[src/rtl/puf_pkg.sv]
// Shared types and LFSR helpers for the arbiter-PUF challenge/response sequencer.
// Imported by the LFSR sub-module and the sequencer top.
package puf_pkg;

    typedef enum logic [2:0] {
        ST_IDLE,
        ST_ARM,
        ST_FIRE,
        ST_SETTLE,
        ST_SAMPLE,
        ST_EMIT,
        ST_DONE
    } crp_state_t;

    // Feedback taps at bits 63, 62, 60 and 59.
    localparam logic [63:0] LFSR_TAPS    = 64'hD800_0000_0000_0000;
    localparam logic [63:0] DEFAULT_SEED = 64'h1;

    function automatic logic [63:0] lfsr64_next(input logic [63:0] s);
        return {s[62:0], ^(s & LFSR_TAPS)};
    endfunction

    // An all-zero state would lock the LFSR, so it is never loaded.
    function automatic logic [63:0] lfsr64_seed_fix(input logic [63:0] s);
        return (s == 64'h0) ? DEFAULT_SEED : s;
    endfunction

endpackage

[src/rtl/puf_crp_sequencer_if.sv]
// Valid/ready stream carrying one challenge/response pair per transfer.
// The sequencer drives the master side; the logger or UART sits on the slave side.
interface puf_crp_if #(
    parameter int N = 64
);
    logic         m_valid;
    logic         m_ready;
    logic [N-1:0] m_challenge;
    logic         m_response;
    logic         m_stable;

    modport master (
        output m_valid,
        output m_challenge,
        output m_response,
        output m_stable,
        input  m_ready
    );

    modport slave (
        input  m_valid,
        input  m_challenge,
        input  m_response,
        input  m_stable,
        output m_ready
    );
endinterface

[src/rtl/puf_lfsr64.sv]
// 64-bit Fibonacci LFSR that generates PUF challenges.
// A load restarts the sequence at the seed; advance steps it once.
module puf_lfsr64
    import puf_pkg::*;
(
    input  logic        clk,
    input  logic        rst_n,
    input  logic        load,
    input  logic        advance,
    input  logic [63:0] seed,
    output logic [63:0] q
);

    // NOTE: state is updated with non-blocking assignments so every flop samples
    // pre-edge values, which keeps simulation consistent with the synthesised netlist.
    always_ff @(posedge clk) begin
        if (!rst_n) begin
            q <= lfsr64_seed_fix(seed);
        end else if (load) begin
            q <= lfsr64_seed_fix(seed);
        end else if (advance) begin
            q <= lfsr64_next(q);
        end
    end

endmodule

[src/rtl/puf_crp_sequencer.sv]
// Launches LFSR challenges into the arbiter-PUF delay line, majority-votes REPEATS
// synchronised response samples per challenge and streams out each CRP.
module puf_crp_sequencer
    import puf_pkg::*;
#(
    parameter int          N             = 64,
    parameter int          REPEATS       = 5,
    parameter int          SETTLE_CYCLES = 8,
    parameter logic [63:0] LFSR_SEED     = DEFAULT_SEED
) (
    input  logic          clk,
    input  logic          rst_n,
    input  logic          start,
    input  logic [15:0]   num_chal,
    output logic          busy,
    output logic          done,
    output logic          launch,
    output logic [N-1:0]  challenge,
    input  logic          response,
    puf_crp_if.master     crp
);

    localparam int CW = $clog2(REPEATS + 1);
    localparam int SW = $clog2(SETTLE_CYCLES + 1);

    // The two-flop synchroniser must settle inside the wait after each launch.
    if (SETTLE_CYCLES < 2) begin : g_bad_settle
        $error("puf_crp_sequencer: SETTLE_CYCLES must be >= 2");
    end
    if (REPEATS < 1 || (REPEATS % 2) == 0) begin : g_bad_repeats
        $error("puf_crp_sequencer: REPEATS must be odd and >= 1");
    end
    if (N < 1 || N > 64) begin : g_bad_width
        $error("puf_crp_sequencer: N must be in 1..64");
    end

    crp_state_t    state, state_next;
    logic [15:0]   remaining;
    logic [CW-1:0] rep_cnt;
    logic [CW-1:0] ones_cnt;
    logic [SW-1:0] settle_cnt;
    logic          resp_meta, resp_sync;
    logic          lfsr_load, lfsr_advance;
    logic [63:0]   lfsr_q;
    logic          chal_active;

    puf_lfsr64 u_lfsr (
        .clk     (clk),
        .rst_n   (rst_n),
        .load    (lfsr_load),
        .advance (lfsr_advance),
        .seed    (LFSR_SEED),
        .q       (lfsr_q)
    );

    // NOTE: every signal written here gets a default first, so no path can leave
    // one unassigned and infer a latch.
    always_comb begin
        state_next   = state;
        lfsr_load    = 1'b0;
        lfsr_advance = 1'b0;
        unique case (state)
            ST_IDLE: begin
                if (start) begin
                    lfsr_load  = 1'b1;
                    state_next = (num_chal == 16'd0) ? ST_DONE : ST_ARM;
                end
            end
            ST_ARM:    state_next = ST_FIRE;
            ST_FIRE:   state_next = ST_SETTLE;
            ST_SETTLE: begin
                if (settle_cnt == SW'(SETTLE_CYCLES - 1)) begin
                    state_next = ST_SAMPLE;
                end
            end
            ST_SAMPLE: state_next = (int'(rep_cnt) + 1 < REPEATS) ? ST_ARM : ST_EMIT;
            ST_EMIT: begin
                if (crp.m_ready) begin
                    lfsr_advance = 1'b1;
                    state_next   = (remaining == 16'd1) ? ST_DONE : ST_ARM;
                end
            end
            ST_DONE:   state_next = ST_IDLE;
            default:   state_next = ST_IDLE;
        endcase
    end

    always_ff @(posedge clk) begin
        if (!rst_n) begin
            state      <= ST_IDLE;
            remaining  <= '0;
            rep_cnt    <= '0;
            ones_cnt   <= '0;
            settle_cnt <= '0;
            resp_meta  <= 1'b0;
            resp_sync  <= 1'b0;
        end else begin
            state     <= state_next;
            resp_meta <= response;
            resp_sync <= resp_meta;
            unique case (state)
                ST_IDLE: begin
                    if (start) begin
                        remaining <= num_chal;
                        rep_cnt   <= '0;
                        ones_cnt  <= '0;
                    end
                end
                ST_SETTLE: begin
                    settle_cnt <= (state_next == ST_SAMPLE) ? '0 : settle_cnt + 1'b1;
                end
                ST_SAMPLE: begin
                    ones_cnt <= ones_cnt + CW'(resp_sync);
                    rep_cnt  <= rep_cnt + 1'b1;
                end
                ST_EMIT: begin
                    if (crp.m_ready) begin
                        remaining <= remaining - 16'd1;
                        rep_cnt   <= '0;
                        ones_cnt  <= '0;
                    end
                end
                default: ;
            endcase
        end
    end

    // Challenge outputs are gated so they read zero outside an active challenge.
    assign chal_active = (state == ST_ARM)    || (state == ST_FIRE) ||
                         (state == ST_SETTLE) || (state == ST_SAMPLE) ||
                         (state == ST_EMIT);

    assign busy      = (state != ST_IDLE);
    assign done      = (state == ST_DONE);
    assign launch    = (state == ST_FIRE);
    assign challenge = chal_active ? lfsr_q[N-1:0] : '0;

    assign crp.m_valid     = (state == ST_EMIT);
    assign crp.m_challenge = crp.m_valid ? lfsr_q[N-1:0] : '0;
    assign crp.m_response  = crp.m_valid && (int'(ones_cnt) > REPEATS / 2);
    assign crp.m_stable    = crp.m_valid && (ones_cnt == '0 || int'(ones_cnt) == REPEATS);

endmodule

[src/flat_wrapper.sv]
// flat-port wrapper written by rule: the top's interface ports become plain ports
module puf_crp_sequencer_flat import puf_pkg::*;
#(
    parameter int          N             = 64,
    parameter int          REPEATS       = 5,
    parameter int          SETTLE_CYCLES = 8,
    parameter logic [63:0] LFSR_SEED     = DEFAULT_SEED
)
  (clk, rst_n, start, num_chal, busy, done, launch, challenge, response, crp_m_valid, crp_m_challenge, crp_m_response, crp_m_stable, crp_m_ready);
  puf_crp_if #(.N(N)) crp_i ();
  input  logic clk;
  input  logic rst_n;
  input  logic start;
  input  logic [15:0] num_chal;
  output logic busy;
  output logic done;
  output logic launch;
  output logic [N-1:0] challenge;
  input  logic response;
  output wire logic [$bits(crp_i.m_valid)-1:0] crp_m_valid;
  output wire logic [$bits(crp_i.m_challenge)-1:0] crp_m_challenge;
  output wire logic [$bits(crp_i.m_response)-1:0] crp_m_response;
  output wire logic [$bits(crp_i.m_stable)-1:0] crp_m_stable;
  input wire logic [$bits(crp_i.m_ready)-1:0] crp_m_ready;
  assign crp_m_valid = crp_i.m_valid;
  assign crp_m_challenge = crp_i.m_challenge;
  assign crp_m_response = crp_i.m_response;
  assign crp_m_stable = crp_i.m_stable;
  assign crp_i.m_ready = crp_m_ready;
  puf_crp_sequencer #(.N(N), .REPEATS(REPEATS), .SETTLE_CYCLES(SETTLE_CYCLES), .LFSR_SEED(LFSR_SEED)) u_core (.clk(clk), .rst_n(rst_n), .start(start), .num_chal(num_chal), .busy(busy), .done(done), .launch(launch), .challenge(challenge), .response(response), .crp(crp_i));
endmodule
[config.mk]
export PLATFORM = asap7
export DESIGN_NAME = puf_crp_sequencer_flat
export DESIGN_NICKNAME = d
export VERILOG_FILES = /design/src/rtl/puf_pkg.sv /design/src/rtl/puf_crp_sequencer_if.sv /design/src/rtl/puf_lfsr64.sv /design/src/rtl/puf_crp_sequencer.sv /design/src/flat_wrapper.sv
export SDC_FILE = /design/constraint.sdc
export NUM_CORES = 1
export LEC_CHECK = 0
export CAP_MARGIN = 0
export CORE_UTILIZATION = 57
export CORNER = BC
export DETAILED_ROUTE_END_ITERATION = 8
export DONT_BUFFER_PORTS = 1
export HOLD_SLACK_MARGIN = 2.0
export PLACE_DENSITY = 0.78
export SLEW_MARGIN = 10
export SYNTH_ARGS = -nofsm -noshare
export SYNTH_HDL_FRONTEND = slang
export SYNTH_SLANG_ARGS = --single-unit
[constraint.sdc]
# times in ps, capacitances in fF
create_clock -name clk -period 360 [get_ports clk]
set_clock_uncertainty 20 [all_clocks]
set_input_delay 18 -clock clk [delete_from_list [all_inputs] [get_ports clk]]
set_output_delay 18 -clock clk [all_outputs]
set_load 0.5 [all_outputs]
# Word-level counts from Yosys, hierarchy flattened
# Cells that the tools add are included.
# word_totals
reg_bits,95
inputBits,21
output_inout_bits,134
wordCells,66
# op_classes
add_sub_neg,5
n_lt_le_gt_ge,2
eq_ne,12
muxes,21
n_bitwise,1
reduce_logical,17
# ops
op,n
2-to-1 mux 64 bit,2
XOR reduction 64 bit,1
"< comparator 32 x 4 -> 1 bit, second input constant",1
2-to-1 mux 16 bit,2
one-hot mux 16 bit (2 select lines),1
2-to-1 mux 3 bit,8
one-hot mux 3 bit (3 select lines),2
one-hot mux 3 bit (6 select lines),1
"== test 16 x 1 -> 1 bit, second input constant",1
logical NOT 16 bit,1
"subtractor 16 x 1 -> 16 bit, second input constant",1
"== test 3 bit, second input constant",5
"== test 3 x 2 -> 1 bit, second input constant",2
logical NOT 3 bit,2
AND reduction 3 bit,2
nonzero test 3 bit,2
logical OR 1 bit,5
"adder 3 x 1 -> 4 bit, second input constant",1
"adder 4 x 1 -> 4 bit, second input constant",1
"== test 4 x 3 -> 1 bit, second input constant",1
2-to-1 mux 1 bit,4
2-to-1 mux 4 bit,1
"inequality test 2 bit, second input constant",2
adder 3 x 1 -> 3 bit,1
7 further kinds,8

# Longest topological paths before layout
# Gate-level depths: netlist (run 1).
# logic_depth
ltp_word,6
ltp_mapped,9
depth_no_buf,6

# Cells and area by module
# From an unflattened synthesis (run 1), not the netlist that was laid out.
# unflattened
hier_cells,744
hier_area_um2,85.424
# modules_own_cells
module,n_inst,cells_each,area_each_um2,seq_area_each_um2
puf_lfsr64,1,373,44.892,18.662
puf_crp_sequencer,1,371,40.532,9.040

# Worst setup path before layout (run 1)
# Ideal clock, no wire load.
# synth_path
path_type,register -> register
from,register u_core.state[1]
to,register u_core.remaining[11]
setup_ps,15.1
arrival_ps,167.7
required_time_ps,324.9
slack_ps,157.2
path_stages_with_launch,9
n_path_buf,3
period_less_slack_ps,202.8
path_cell_list,DFFHQNx1 > BUFx6f > INVx4 > OR4x1 > BUFx6f > NAND2x2 > BUFx6f > OA21x2 > OA21x2
# synth_between
elab_chain_cells,3
elab_cells_between_ends,7
cone_classes,eq/ne: 3; mux: 1; reduce/logical: 3
# synth_rtl
element,line,text
start: declaration,puf_crp_sequencer.sv:37,"crp_state_t state, state_next;"
start signal: assignment,puf_crp_sequencer.sv:98,state <= state_next;
== test 3 bit / logical NOT 3 bit (equally long branches),puf_crp_sequencer.sv:101,unique case (state)
inequality test 2 bit (no source line) / nonzero test 2 bit (equally long branches),--,
AND reduction 3 bit (no source line),--,
end signal: assignment,puf_crp_sequencer.sv:104,remaining <= num_chal;
end signal: assignment,puf_crp_sequencer.sv:118,remaining <= remaining - 16'd1;
end: declaration,puf_crp_sequencer.sv:38,logic [15:0] remaining;
# Several ways; a longest one is shown, not always the timed one.
# A chain may end at the register's enable or synchronous reset.

# Final worst setup path (run 1)
# layout_path
from,register u_core.state[0]
to,output challenge[29]
# layout_between
elab_chain_cells,6
elab_cells_between_ends,10
cone_classes,eq/ne: 5; mux: 1; reduce/logical: 4
# layout_rtl
element,line,text
== test 3 x 1 -> 1 bit / == test 3 x 2 -> 1 bit (equally long branches),puf_crp_sequencer.sv:129,assign chal_active = (state == ST_ARM) || (state == ST_FIRE) ||
logical OR 1 bit (2 in a row),puf_crp_sequencer.sv:129,
logical OR 1 bit,puf_crp_sequencer.sv:130,(state == ST_SETTLE) || (state == ST_SAMPLE) ||
logical OR 1 bit (*),puf_crp_sequencer.sv:130,
2-to-1 mux 64 bit (*),puf_crp_sequencer.sv:136,assign challenge = chal_active ? lfsr_q[N-1:0] : '0;
end: declaration,flat_wrapper.sv:18,output logic [N-1:0] challenge;
# Mark *: on every way between the ends. The rest lies on a longest branch, timed or not.

==> results by group, run 1 <==
Global routing
  • Vias in the first global route: 5193
  • Largest net degree at the start of global routing: 78
  • Grt ovf: 0
  • First-pass GRT wire length: roughly 2.5 mm
  • GRT Total Usage: 0.102

Die
  • Ports: approximately 160
  • Core Region: ~130 µm²
  • Die height: 13.7 µm
  • Row count: 42
  • Die width: 13.7 µm
  • Initial core utilization: 0.589
  • Area of the die: between 150 and 200 µm²

Logic synthesis
  • Synthesized Nets: 670
  • Synth Register Bits: 95
  • Syn_area_per_cell: roughly 0.12 µm²
  • Syn Inst Count: between 600 and 700
  • Register area share after synthesis: 0.357
  • Async set or reset register ratio after synthesis: 0
  • Most used DFF post-synth: DFFHQNx1
  • Cell area after synthesis: roughly 78 µm²
  • YS warnings: 1
  • Yosys cell types: 36

Place
  • IO Port Bufs: 0
  • Final HPWL DP: approximately 1.1 mm
  • Routability cong.: 0.571
  • Placed Cells: slightly below 700
  • Dpl cell area: just under 80 µm²
  • Pre-CTS setup slack: 94.3 ps

Clock tree
  • Num CTS Buffers: 9
  • Post-CTS Resized: 0
  • Clk slew on worst S/H paths: ~21 ps
  • CTS tree: built
  • Root Buffer Master: BUFx4
  • Bufs on Longest Clock Path: 2
  • Htree depth: 3
  • Clock latency on the worst-skew pair: 49 ps
  • Clock sink total: between 90 and 100

Detailed routing
  • Final antenna-violating net count: 0
  • DR iter-0 viols: approximately 150
  • DRT Pass-1 Iters: 4
  • WL M4: 167 µm
  • WL M3: ~800 µm
  • WL final: between 1.5 and 2 mm
  • Via count: between 5000 and 6000
  • M2 wire length: 576 µm
  • DRC: 0
  • Drt wl/cell: just over 2 µm
  • Vias per std cell: 7.14

Finish
  • Final instance area: roughly 85 µm²
  • Layout cell share with drive strength beyond 1: 0.403
  • Layout Cells excl Fill: slightly below 800
  • P&R area growth vs syn: 9.02%
  • Post-layout util: 0.642
  • Antenna fix cells: 0
  • NumNets Final: 720

Timing
  • Final hold vios: 0
  • Worst Tran Pin Value: 143 ps
  • F_max: between 3 and 4 GHz
  • Final worst-path cycle share: 0.837
  • Max-slew headroom: 0.553
  • WHS: between 6 and 7 ps
  • # setup viols final: 0
  • Final WS setup: 58.6 ps
  • RSZ-0062 raised after global routing: false
  • Setup TNS: 0 ps
  • Max Slew Vio Count: 0
  • Min cycle time layout: about 300 ps

Power
  • Maximum vdd drop: between 4 and 5 mV
  • Final Total Pwr: 829 µW
  • LEAKAGE: between 50 and 60 nW
  • Pwr per Cell Area: ~9800 nW/µm²

Worst hold path
  • Hold endpoint: u_core.remaining[13]$_SDFFE_PN0P_
  • Hold crit path type: in2reg
  • Hold path depth: 5
  • Worst hold start: num_chal[13]

Worst setup path
  • R2R Path Start: u_core.state[0]$_SDFF_PN0_
  • CP Max Fanout: between 40 and 50
  • Crit path max-delay cell type: DFFHQNx1
  • Critical path endpoint category: output pin
  • Maximum single-stage delay on the critical path: 76 ps
  • FF-to-FF End: u_core.remaining[7]$_SDFFE_PN0P_
  • Critical Path Start Type: register
  • R2R depth: 7
  • Critical path class: reg2out
  • R2R Setup Slk: 71 ps
  • Buffers & Inverters on Critical Path: 1
  • Critical Path AT: ~260 ps
  • CP cell instances: AND3x4, OR2x2, BUFx6f, NOR2x1
  • Crit path required time: 322 ps
  • Worst path top cell family by delay: simple AND/OR/NAND/NOR gates

Status
  • Outcome: finished, final reports clean

Job
  • Max Cap Viol: 0
-- synth_stat cells (all sizes together) (8+ instances only) --
cell	instances	area, µm²
AND4	8	0.816
AND3	14	1.34
BUF	47	4.16
DFFHQN	95	27.7
OR3	11	0.962
NOR2	75	6.56
OA21	15	1.53
AND2	77	6.85
OR4	10	1.02
INV	88	3.95
OA211	71	8.28
NAND2	79	7.03
AO21	12	1.05
-- logic make-up after synthesis --
logic type | Yosys count | synth area share
AOI/OAI and AO/OA | 128 | 0.192
xor gates and xnor gates | 7 | 0.0145
and+or+nand+nor | 284 | 0.332
buffers and inverters | 135 | 0.104
DFF | 95 | 0.357
-- cell type report --
class | instances | area [µm²]
Tap cell | 84 | 2.45
Clock buffer | 12 | 1.82
Fill cell | 681 | 47.1
Inverter | 88 | 3.95
Timing Repair Buffer | 86 | 6.62
Sequential cell | 95 | 27.7
Multi-Input combinational cell | 419 | 41.8
Clock inverter | 3 | 0.248
-- state kept, by name, indices dropped and copies added (netlist names) --
register           count
u_core.rep_cnt         3
u_core.resp_sync       1
u_core.state           3
u_core.resp_meta       1
u_core.ones_cnt        3
u_core.u_lfsr.q       64
u_core.remaining      16
u_core.settle_cnt      4
-- tightest hold or removal path: cells and delay by family --
kind                   cells  cell delay [ps]
buffers and inverters      3               36
AND/OR/NAND/NOR            2               34
-- how the worst max path moves through the flow --
stage                                           from                                 to  slack, ps  cells past startpoint
after floorplan           u_core.state[1]$_SDFF_PN0_  u_core.remaining[11]$_SDFFE_PN0P_        157                      8
after global placement    u_core.state[0]$_SDFF_PN0_   u_core.remaining[2]$_SDFFE_PN0P_        100                      5
after detailed placement  u_core.state[0]$_SDFF_PN0_   u_core.remaining[2]$_SDFFE_PN0P_         94                      5
after CTS                 u_core.state[0]$_SDFF_PN0_                crp_m_challenge[40]         65                      3
after global routing      u_core.state[0]$_SDFF_PN0_                      challenge[29]         52                      4
final                     u_core.state[0]$_SDFF_PN0_                      challenge[29]         59                      4
-- timing repair --
| action | in CTS | in global routing |
|---|---|---|
| setup buffers | 0 | 0 |
| endpoints found under the hold margin | 34 | 0 |
| hold buffers | 78 | 0 |
-- routing by layer --
metal,vias to the layer above,track usage,part of all wire
M1,2215,-,-
M6,0,0,0
M4,101,0.0337,0.10
M7,-,0,0
M2,2919,0.221,0.36
M5,0,0.0293,0.043
M3,385,0.215,0.50
-- layout by cell type, fill, tap and decap left out, types with 3 or more instances in the layout --
| master | n |
|---|---|
| AND4x1 | 7 |
| BUFx3 | 4 |
| BUFx6f | 4 |
| DFFHQNx1 | 95 |
| AND5x1 | 5 |
| AND2x2 | 75 |
| OA21x2 | 15 |
| INVx1 | 85 |
| OAI21x1 | 7 |
| AND3x1 | 13 |
| NAND2x1 | 77 |
| AO21x1 | 12 |
| NOR2x1 | 75 |
| OR2x2 | 3 |
| OA211x2 | 71 |
| AO32x1 | 4 |
| OR4x1 | 10 |
| OR3x1 | 11 |
| XNOR2x2 | 5 |
| INVx3 | 4 |
| AO22x1 | 3 |
| BUFx2 | 78 |
| AOI21x1 | 7 |
| BUFx4 | 9 |
-- report_power, final --
part	leakage [nW]	switching [mW]	total, mW	internal [mW]
sequential	15.6	0.0137	0.421	0.407
combinational	38.3	0.0775	0.131	0.0536
clock	1.78	0.138	0.277	0.139
total	55.7	0.229	0.829	0.600
(Power assumes the default switching activity.)
==> run 2: changes to the inputs <==
PLACE_DENSITY = 0.81   (was 0.78)
clock period = 265 ps   (was 360 ps; I/O delays follow)
==> run 2 against run 1 <==
  * Final cell count increased by 2.4%
  * Worst hold slack got worse by 2.1 ps
  * Via count increased by 4.1%
  * Critical path type is now reg2reg
==> results by group, run 2 (synthesis results as in run 1) <==
Finish
  • Filler cell count: between 600 and 700
  • Multi-input combinational cell area: 41.8 µm²
  • Max reg flops: 64
  • Most frequent cells in the layout: DFFHQNx1, BUFx2, INVx1
  • Most common cell after layout, fill and taps aside: DFFHQNx1
  • Antenna fix cells: 0
  • Largest regs: u_core.u_lfsr.q: 64 flops, u_core.remaining: 16 flops, u_core.settle_cnt: 4 flops
  • Post-layout util: 0.652
  • P&R area growth vs syn: 10.6%
  • Largest Register: u_core.u_lfsr.q
  • Layout cell share with drive strength beyond 1: 0.424
  • Seq. cell area: 27.7 µm²
  • NumNets Final: between 700 and 800

Worst setup path
  • Buffers & Inverters on Critical Path: 3
  • Critical path endpoint category: register
  • Critical path class: reg2reg
  • Maximum single-stage delay on the critical path: 57 ps
  • Critical Path AT: around 280 ps
  • Critical Path Start Type: register
  • CP Max Fanout: 25
  • CP cell instances: OR3x2, BUFx3, OR2x2, OA211x2, BUFx2, OA21x2, BUFx2
  • Crit path max-delay cell type: DFFHQNx2
  • Most used cell, CP: BUFx2
  • Crit path required time: ~290 ps
  • Worst path top cell family by delay: simple AND/OR/NAND/NOR gates

Die
  • Area of the die: around 190 µm²
  • Die width: around 14 µm
  • Core Region: approximately 130 µm²
  • Row count: 42
  • Die height: 13.7 µm
  • Initial core utilization: 0.589
  • Ports: 155

Timing
  • # setup viols final: 0
  • Max Slew Vio Count: 0
  • Worst Tran Pin Value: just under 80 ps
  • Final worst-path cycle share: 0.963
  • Max-slew headroom: 0.759
  • RSZ-0062 raised after global routing: false
  • Setup TNS: 0 ps
  • F_max: 3.92 GHz
  • Min cycle time layout: 255 ps
  • Final hold vios: 0

Clock tree
  • CTS tree: built
  • Clock latency on the worst-skew pair: approximately 50 ps
  • Num CTS Buffers: 9
  • Clock sink total: 95
  • Root Buffer Master: BUFx4
  • Bufs on Longest Clock Path: 2
  • Htree depth: 3
  • Clk slew on worst S/H paths: roughly 21 ps

Global routing
  • Largest net degree at the start of global routing: between 60 and 70
  • GRT Total Usage: 0.109
  • Vias in the first global route: around 5600
  • First-pass GRT wire length: 2.60 mm
  • Grt ovf: 0

Detailed routing
  • Drt wl/cell: approximately 2.1 µm
  • Final antenna-violating net count: 0
  • DR iter-0 viols: around 190
  • Via count: approximately 5800
  • Vias per std cell: just over 7
  • DRT Pass-1 Iters: 6
  • DRC: 0
  • WL final: about 1.7 mm

Power
  • Share of power burned in registers: 0.522
  • Psw: approximately 310 µW
  • LEAKAGE: around 57 nW
  • Pwr per Cell Area: about 13000 nW/µm²
  • Switch share: 0.282
  • Maximum vdd drop: roughly 4.4 mV
  • Pint: approximately 780 µW
  • Gate power share: 0.173
  • Clock power frac: 0.305

Place
  • Final HPWL DP: 1.11 mm
  • Routability cong.: about 0.55
  • IO Port Bufs: 0

Status
  • Outcome: finished, final reports clean

Job
  • Max Cap Viol: 0

Worst hold path
  • Hold crit path type: in2reg
-- run 2: cell types whose count changed in the layout (fill, tap and decap cells not counted), moves of 3 or more --
cell and delta:
DFFHQNx2 +3, BUFx3 +8, DFFHQNx1 -3, BUFx2 +12
-- run 2: worst min-delay path: stages --
cell and delay [ps]:
BUFx2 10, BUFx2 12, AO21x1 13, BUFx2 12, AO32x1 13, BUFx2 13
-- run 2: per-stage QoR --
stage / std cells / setup slack (ps) / total power [mW] / area, µm² / hold WS (ps)
2_1_floorplan: 649 / 62.2 / 0.732 / 77.6 / -4.60
3_3_place_gp: 701 / 35.3 / 0.734 / 77.4 / -4.57
3_5_place_dp: 701 / 30.6 / 0.736 / 77.4 / -4.44
4_1_cts: 804 / 0.561 / 1.08 / 85.6 / 2.21
5_1_grt: 806 / 5.36 / 1.11 / 85.8 / 2.27
6_report: 806 / 9.78 / 1.09 / 85.8 / 4.25
-- run 2: area by class of cell --
| cell class | instances | area share |
|---|---|---|
| Multi-Input combinational cell | 419 | 0.487 |
| Sequential cell | 95 | 0.323 |
| Clock inverter | 2 | 0.00170 |
| Inverter | 88 | 0.0464 |
| Timing Repair Buffer | 103 | 0.0936 |
| Clock buffer | 14 | 0.0187 |
| Timing Repair inverter | 1 | 0.000680 |
| Tap cell | 84 | 0.0285 |
-- run 2: metal layers --
metal  wire length (µm)  GRT usage  share of wire
M2                  558      0.215           0.33
M3                  844      0.238           0.50
M4                  176     0.0313           0.10
M5                  101     0.0464          0.060
M6                    0          0              0
M7                    0          0              0
-- run 2: what timing repair did --
action,CTS,global route
pin swaps,0,0
cloned,0,1
hold buffers,87,0
endpoints found under the hold margin,37,0
setup buffers,0,1
setup endpoints to repair,43,43
gates resized for setup,3,4
-- run 2: power groups by stage --
stage | clock network [mW] | registers [mW] | logic [mW]
after global routing | 0.348 | 0.568 | 0.195
after detailed placement | 0 | 0.591 | 0.146
final | 0.331 | 0.568 | 0.188
after CTS | 0.333 | 0.570 | 0.182
after floorplan | 0 | 0.586 | 0.147
after global placement | 0 | 0.590 | 0.144
-- run 2: path summary, 6_finish.rpt --
check                              start                           endpoint  slack (ps)  cells after the start
max           u_core.state[2]$_SDFF_PN0_  u_core.remaining[10]$_SDFFE_PN0P_          10                      7
min                          num_chal[4]   u_core.remaining[4]$_SDFFE_PN0P_           4                      6
max reg2reg   u_core.state[2]$_SDFF_PN0_  u_core.remaining[10]$_SDFFE_PN0P_          10                      7
min reg2reg  u_core.resp_meta$_SDFF_PN0_        u_core.resp_sync$_SDFF_PN0_          13                      1
==> run 3: changes to the inputs <==
ABC_AREA = 1   (was unset)
SLEW_MARGIN = 20   (was 10)
==> run 3 against run 2 <==
  * The flow now finishes with violations (negative setup slack)
  * Die area up 3.3%
  * Power up 16%
  * Synthesized cell count up 7.7%
  * Critical path type unchanged
  * Critical endpoint is now u_core.u_lfsr.q[26]$_SDFFE_PP0P_
  * Largest power group unchanged
  * Highest routed layer unchanged
==> results by group, run 3 <==
Detailed routing
  • WL M4: between 200 and 250 µm
  • Vias per std cell: 7.17
  • Drt wl/cell: around 2.2 µm
  • DR iter-0 viols: between 100 and 150
  • DRT Pass-1 Iters: 3
  • M2 wire length: 619 µm
  • WL final: approximately 1.9 mm
  • Via count: ~6300
  • Final antenna-violating net count: 0
  • DRC: 0
  • WL M3: 933 µm

Clock tree
  • Clock latency on the worst-skew pair: around 50 ps
  • CTS tree: built
  • Bufs on Longest Clock Path: 2
  • Htree depth: 3
  • Root Buffer Master: BUFx4
  • Clock sink total: 95
  • Num CTS Buffers: 9
  • Clk slew on worst S/H paths: 23 ps

Timing
  • Max-slew headroom: 0.372
  • F_max: roughly 3.5 GHz
  • Final WS setup: -24.4 ps
  • Worst Tran Pin Value: between 200 and 250 ps
  • Min cycle time layout: slightly below 300 ps
  • Max Slew Vio Count: 0
  • WHS: 4.93 ps
  • # setup viols final: 37
  • Setup TNS: -513 ps
  • Final hold vios: 0
  • Final worst-path cycle share: 1.09

Worst setup path
  • Critical path endpoint category: register
  • CP Max Fanout: 65
  • Critical path class: reg2reg
  • Crit path required time: ~280 ps
  • Critical Path Start Type: register
  • Critical Path AT: around 310 ps
  • R2R depth: 8
  • R2R Path Start: u_core.state[1]$_SDFF_PN0_
  • R2R Setup Slk: -24 ps
  • FF-to-FF End: u_core.u_lfsr.q[26]$_SDFFE_PP0P_

Place
  • Final HPWL DP: between 1 and 1.5 mm
  • Routability cong.: between 0.5 and 0.6
  • Placed Cells: between 700 and 800
  • IO Port Bufs: 0

Logic synthesis
  • Synthesized Nets: 720
  • YS warnings: 1
  • Top cells by count, synth: OA21x2, INVx1, NOR2x1
  • Yosys cell types: 30
  • Cell accounting for the most synthesized area: DFFHQNx1
  • Syn_area_per_cell: 0.115 µm²
  • Syn Inst Count: 699
  • Register area share after synthesis: 0.344
  • Async set or reset register ratio after synthesis: 0
  • Synth top area cells: DFFHQNx1, OA21x2, NOR2x1
  • Cell area after synthesis: slightly above 80 µm²
  • Count leader, synth: OA21x2
  • Most used DFF post-synth: DFFHQNx1
  • Yosys top cell area share: 0.344
  • Synth Register Bits: 95

Worst hold path
  • Hold crit path type: in2reg
  • Worst hold start: num_chal[1]
  • Hold path depth: 7
  • Hold endpoint: u_core.remaining[1]$_SDFFE_PN0P_

Die
  • Ports: ~160
  • Area of the die: 193 µm²
  • Core Region: roughly 140 µm²
  • Row count: 43
  • Die width: ~14 µm
  • Die height: 13.9 µm
  • Initial core utilization: 0.587

Global routing
  • First-pass GRT wire length: about 2.8 mm
  • Vias in the first global route: between 5000 and 6000
  • Largest net degree at the start of global routing: 85
  • Grt ovf: 0
  • GRT Total Usage: 0.112

Finish
  • Filler cell count: between 600 and 700
  • Layout cell share with drive strength beyond 1: 0.508
  • Largest regs: u_core.u_lfsr.q: 64 flops, u_core.remaining: 16 flops, u_core.settle_cnt: 4 flops
  • Layout Cells excl Fill: around 870
  • Most frequent cells in the layout: OA21x2, INVx1, DFFHQNx1
  • Antenna fix cells: 0
  • Max reg flops: between 60 and 70
  • Largest Register: u_core.u_lfsr.q
  • P&R area growth vs syn: 17.8%
  • Most common cell after layout, fill and taps aside: OA21x2
  • NumNets Final: 804

Power
  • Maximum vdd drop: approximately 6 mV
  • LEAKAGE: roughly 63 nW
  • Pwr per Cell Area: 13300 nW/µm²
  • Final Total Pwr: around 1.3 mW

Job
  • Max Cap Viol: 0

Status
  • Outcome: finished, violations left
  • Violated checks: negative setup slack
run 3: changes by cell type in the layout (fill, tap and decap cells not counted), sizes merged, moves of 13 or more:
cell   delta
AO21     +13
OA211    -67
NOR2     +25
NAND2    -45
INV      +14
OA21    +124
run 3: repair_timing:
action,4_1_cts,5_1_grt
resized for setup,2,64
endpoints found under the hold margin,44,0
setup buffers,0,8
gates cloned,0,2
hold buffers,91,0
endpoints found under the setup margin,16,127
pin swaps,0,21
run 3: metal layers:
layer,share of wire,vias up,track usage
M1,-,2370,-
M2,0.33,3271,0.226
M7,0,-,0
M6,0,0,0
M3,0.49,490,0.224
M5,0.049,0,0.0398
M4,0.13,123,0.0587
run 3: area by class of cell:
cell class / count / area [µm²] / share of cell area
clock buffer: 14 / 2.26 / 0.0238
inverter: 105 / 4.71 / 0.0496
multi-input combinational: 457 / 48.0 / 0.506
sequential: 95 / 27.7 / 0.292
tap: 86 / 2.51 / 0.0264
timing repair buffer: 115 / 9.74 / 0.103
run 3: how the worst max path moves through the flow:
stage          cells after the start                                to                        from  slack, ps
2_1_floorplan                      9  u_core.remaining[0]$_SDFFE_PN0P_  u_core.state[1]$_SDFF_PN0_         42
3_3_place_gp                       7  u_core.remaining[3]$_SDFFE_PN0P_  u_core.state[0]$_SDFF_PN0_         20
3_5_place_dp                       7  u_core.remaining[3]$_SDFFE_PN0P_  u_core.state[0]$_SDFF_PN0_         15
4_1_cts                            6                     challenge[16]  u_core.state[2]$_SDFF_PN0_        0.7
5_1_grt                            8  u_core.u_lfsr.q[26]$_SDFFE_PP0P_  u_core.state[1]$_SDFF_PN0_        -10
6_report                           8  u_core.u_lfsr.q[26]$_SDFFE_PP0P_  u_core.state[1]$_SDFF_PN0_        -24
run 3: metrics by stage:
step / util / cell area, µm² / setup slack, ps
after floorplan: - / 80.6 / 41.9
after CTS: 0.657 / 90.3 / 0.684
after global placement: 0.592 / 81.3 / 19.8
after global routing: 0.691 / 94.9 / -10.1
final: 0.691 / 94.9 / -24.4
after detailed placement: 0.592 / 81.3 / 14.8
run 3: kinds of logic after synthesis:
group	Yosys count	synth area share
and+or+nand+nor	245	0.279
AOI/OAI and AO/OA	208	0.269
buffers and inverters	147	0.100
DFF	95	0.344
xor gates and xnor gates	4	0.00796
run 3: power by group:
part | switching, mW | internal [mW]
clock | 0.185 | 0.225
sequential | 0.0115 | 0.553
combinational | 0.159 | 0.128
run 3: worst max-delay path, stage by stage, from the launching register on:
cell and delay, ps:
DFFHQNx1 44, INVx2 13, NOR2x2 14, NAND2x2 21, BUFx3 18, NOR2x2 11
BUFx4 32, NAND2x1 26, OA211x2 22
